### src/rtl/filter_result_fifo.sv
// First-word-fall-through buffer between the filter result strobe and a slower
// valid/ready consumer, with sticky error/overflow flags and a drop counter.
module filter_result_fifo #(
    parameter int DEPTH = 16,
    parameter int DW    = 32
) (
    input  logic                     clk_i,
    input  logic                     reset_n_i,
    input  logic                     enable_i,
    input  logic [DW-1:0]            res_i,
    input  logic                     res_valid_i,
    input  logic [1:0]               ferr_i,
    output logic [DW-1:0]            data_o,
    output logic                     valid_o,
    input  logic                     ready_i,
    output logic [$clog2(DEPTH):0]   count_o,
    output logic [15:0]              dropped_o,
    output logic [2:0]               health_o
);

    localparam int AW = $clog2(DEPTH);
    localparam int CW = AW + 1;
    localparam logic [CW-1:0] FULL_COUNT = CW'(DEPTH);

    logic [DW-1:0] mem [DEPTH];
    logic [AW-1:0] wp, rp;
    logic [CW-1:0] count;
    logic [15:0]   dropped;
    logic [2:0]    health;
    logic          en_d;

    logic flush, push, pop, full, wr, drop;

    assign flush = enable_i & ~en_d;
    // The push is masked in the flush cycle so a result arriving with the
    // enable edge can never survive the clear.
    assign push  = res_valid_i & enable_i & en_d;
    assign pop   = (count != '0) & ready_i;
    assign full  = (count == FULL_COUNT);
    assign wr    = push & (~full | pop);
    assign drop  = push & full & ~pop;

    // NOTE: the storage array has no reset; contents are only observable through
    // data_o, which is forced to zero while the FIFO is empty.
    always_ff @(posedge clk_i) begin
        if (wr)
            mem[wp] <= res_i;
    end

    // NOTE: all state here uses non-blocking assignments so every register
    // samples the pre-edge values of its neighbours.
    always_ff @(posedge clk_i or negedge reset_n_i) begin
        if (!reset_n_i) begin
            en_d    <= 1'b0;
            wp      <= '0;
            rp      <= '0;
            count   <= '0;
            dropped <= '0;
            health  <= '0;
        end else begin
            en_d <= enable_i;
            if (flush) begin
                wp      <= '0;
                rp      <= '0;
                count   <= '0;
                dropped <= '0;
                health  <= '0;
            end else begin
                if (wr)
                    wp <= wp + AW'(1);
                if (pop)
                    rp <= rp + AW'(1);
                case ({wr, pop})
                    2'b10:   count <= count + CW'(1);
                    2'b01:   count <= count - CW'(1);
                    default: count <= count;
                endcase
                if (drop) begin
                    health[2] <= 1'b1;
                    if (dropped != 16'hFFFF)
                        dropped <= dropped + 16'd1;
                end
                if (enable_i)
                    health[1:0] <= health[1:0] | ferr_i;
            end
        end
    end

    assign valid_o   = (count != '0);
    assign data_o    = valid_o ? mem[rp] : '0;
    assign count_o   = count;
    assign dropped_o = dropped;
    assign health_o  = health;

endmodule

### config.mk
export PLATFORM = ihp-sg13g2
export DESIGN_NAME = filter_result_fifo
export DESIGN_NICKNAME = d
export VERILOG_FILES = /design/src/rtl/filter_result_fifo.sv
export SDC_FILE = /design/constraint.sdc
export NUM_CORES = 1
export LEC_CHECK = 0
export ABC_AREA = 1
export ABC_CLOCK_PERIOD_IN_PS = 2100
export BUFFER_PORTS_ARGS = -buffer_cell sg13g2_buf_4
export CAP_MARGIN = 20
export CELL_PAD_IN_SITES_DETAIL_PLACEMENT = 1
export CELL_PAD_IN_SITES_GLOBAL_PLACEMENT = 2
export CORE_AREA = 18 18 300 415
export DETAILED_ROUTE_END_ITERATION = 8
export DIE_AREA = 0 0 318 433
export GPL_TIMING_DRIVEN = 0
export PLACE_DENSITY_LB_ADDON = 0.12
export SLEW_MARGIN = 20
export SYNTH_ARGS = -nofsm -noshare
export SYNTH_HDL_FRONTEND = slang
export SYNTH_SLANG_ARGS = --single-unit
### constraint.sdc
create_clock -name clk_i -period 2.1 [get_ports clk_i]
set_input_delay 0.105 -clock clk_i [delete_from_list [all_inputs] [get_ports clk_i]]
set_output_delay 0.105 -clock clk_i [all_outputs]
set_load 0.03 [all_outputs]
==> results.txt <==
Outcome = finished with violations
Violations in the final reports = fanout limit
Kind of launch point of the worst setup path = flip-flop
Bufs on Longest Clock Path = 3
Total inserted antenna cells = 0
CTS Root Cell = buf_16
Pwr per Cell Area = 599 nW/um2
Most area-consuming cells after synthesis = dfrbpq_1 59%, o21ai_1 11%, nand2_1 11%, a21oi_1 4.8%, buf_1 3.3%
Max stage delay on crit path = 0.26 ns
Worst clock skew on the final layout = 0.00606 ns
RSZ-0062 raised after global routing = yes
Critical setup path kind = reg2out
Library cell contributing the largest single delay on the critical path = dfrbpq_2
Final hold violation count = 0
Post-Layout Cell Count = 3712
Share of the synthesized area in the top cell type = 59.3%
Site Rows = 104
Worst slew slack as a fraction of its limit = 85.9%
Signed area change from the synthesized netlist to the final layout = 30.7%
CTS tree = built
Fraction of final layout cells with drive strength greater than 1 = 14.4%
Worst hold path class = in2reg
Dominant cell type by area after synthesis = dfrbpq_1
Smallest hold slack = 0.0752 ns
Final Max Slew Viols = 0
Routed via count divided by cell count = 6.66
Number of max-cap violations = 0
Routed via count = 24700
Antenna violations before repair = 1
Port buffer count = 95
Total of warnings raised by yosys = 1
Critical path capture point type = primary output
Chip Width = 318 um
Min cycle time layout = 2.01 ns
Number of storage elements in the synthesis netlist = 545
Post-layout instance area = 58800 um2
Pin count of the biggest net entering global routing = 17
Depth of the CTS H-tree = 4
Remaining design rule violation count = 0
Final number of setup-violating endpoints = 0
Critical-path maximum fanout = 8
Syn avg cell area = 16.3 um2
Fin nets = 3740
Number of distinct library cells after synthesis = 28
Top library cells by usage in the layout, fill and taps aside = 652 x nand2_1, 540 x dfrbpq_1, 532 x o21ai_1
Buffers & Inverters on Critical Path = 5
Required @ worst endpoint = 2.00 ns
Portion of the clock cycle consumed by the worst path in the final layout = 95.6%
Cell area after placement = 51800 um2
HPWL after detailed placement = 130000 um
Number of sinks driven by the clock tree = 545
Netlist Area Pre-Place = 45000 um2
Initial drt markers = 2266
Routed wire per std cell = 45.7 um
Top cell family by delay on the critical path = buffers and inverters
Fmax = 0.498 GHz
Total leakage power = 3290 nW
Most common library cell in the layout ignoring fill and taps = nand2_1
Sum of overflow across all layers after global routing = 0
Max-fanout violation count = 1
Global router's overall resource usage = 15.7%
First-pass GRT wire length = 229000 um
Area enclosed by the die boundary = 138000 um2
Slew of the pin with the lowest slew margin = 0.354 ns
Clock input transition at the sequential cells of the worst setup and hold paths = 0.03 ns
Maximum resistive drop on vdd = 18.9 mV
Number of routed nets with antenna violations = 0
Number of well taps = 0
First drt pass iteration count = 5
Die height = 433 um
Arrival time at the worst endpoint = 1.90 ns
Count of mapped cells out of synthesis = 2756
Initial core utilization = 40.6%
Cells after DPL = 3599
Area inside the core boundary = 111000 um2
Number of buffers created by CTS = 86
Number of global-route vias before repair = 23600
Clock latency on the worst-skew pair = 0.34 ns
RD Place Congestion = 0.491
WL final = 170000 um
I/O pin count = 96
Sequential share of the synthesized area = 59.3%
Ordered list of cells on the worst path = inv_4 -> nor2_1 -> buf_2 -> buf_1 -> buf_8 -> a21oi_1 -> a21oi_1 -> o21ai_1 -> a21oi_2 -> buf_8
path summary, 6_finish.rpt:
path	depth (start not counted)	start	endpoint	slack (ns)
setup reg to reg	14	count_o[1]	mem[9][20]	0.14
max in group asynchronous	3	reset_n_i	dropped_o[11]	1.65
hold reg to reg	2	mem[4][6]	mem[4][6]	0.29
hold / removal	3	res_i[29]	mem[0][29]	0.08
setup / recovery	10	rp[0]	data_o[7]	0.09
min in group asynchronous	2	reset_n_i	rp[3]	0.12
cells in the mapped netlist:
| cell type | count |
|---|---|
| nand2_2 | 4 |
| nand2_1 | 657 |
| inv_2 | 1 |
| buf_16 | 1 |
| inv_1 | 114 |
| o21ai_1 | 532 |
| dfrbpq_1 | 545 |
| nand3_1 | 146 |
| nand3b_1 | 3 |
| tiehi | 1 |
| a22oi_1 | 106 |
| nor2_2 | 1 |
| a221oi_1 | 7 |
| xnor2_1 | 2 |
| nand2b_1 | 3 |
| nor2b_1 | 5 |
| and2_1 | 10 |
| buf_2 | 38 |
| buf_4 | 3 |
| nor3_1 | 45 |
| buf_8 | 1 |
| nor3_2 | 4 |
| nor2b_2 | 1 |
| buf_1 | 206 |
| nor2_1 | 76 |
| nand4_1 | 3 |
| a21o_1 | 2 |
| a21oi_1 | 239 |
kinds of logic (layout without fill, tap and decap cells):
group                     after synthesis  after routing  synth area share (%)
and+or+nand+nor                       958            958                  16.5
AOI/OAI and AO/OA                     886            886                  18.4
DFF                                   545            545                  59.3
buffers and inverters                 364            809                  5.73
xor gates and xnor gates                2              2                0.0645
other                                   1            512                0.0161
stage by stage:
stage          power (mW)  setup TNS, ns  util [%]  worst slack [ns]
2_1_floorplan        18.9              0         -             0.476
3_3_place_gp         22.7         -17.56      45.2            -0.771
3_5_place_dp         23.3         -80.56      46.8             -1.48
4_1_cts              34.6              0      52.3          0.000247
5_1_grt              36.2        -0.0436      53.1           -0.0218
6_report             35.3              0      53.1            0.0916
per-layer routing:
layer	global-route usage (%)	wire length, um
Metal3	23.9	72300
Metal2	39.0	82000
Metal4	1.51	15000
Metal5	0	315
cell type report:
class,instances,area (um2)
inverters,115,650
tie cells,512,3720
flip-flops and latches,545,26700
plain buffers,242,2380
repair buffers,353,4980
clock buffers,98,4450
fillers,7290,51900
clock inverters,1,5.44
multi-input cells,1846,15900
sequential cells by signal (all words and copies together) (netlist names):
| register | count |
|---|---|
| mem | 512 |
| rp | 4 |
| health_o | 3 |
| en_d | 1 |
| dropped_o | 16 |
| count_o | 5 |
| wp | 4 |
timing repair:
item	4_1_cts	5_1_grt
setup endpoints to repair	406	437
hold endpoints to repair	3	0
setup buffers	8	10
gates resized for setup	360	169
hold buffers	3	0
pin swaps	11	17
worst register-to-register path, delay by kind of cell, from the launching register on:
| family | cells | stage delay, ns |
|---|---|---|
| buf+inv | 7 | 0.97 |
| simple gates | 6 | 0.60 |
| flops | 1 | 0.18 |
| compound gates | 1 | 0.09 |
power breakdown:
group	internal [mW]	switching (mW)
Clock	6.77	3.48
Combinational	3.40	6.14
Sequential	15.1	0.323
Power figures use the tool's default switching activity.
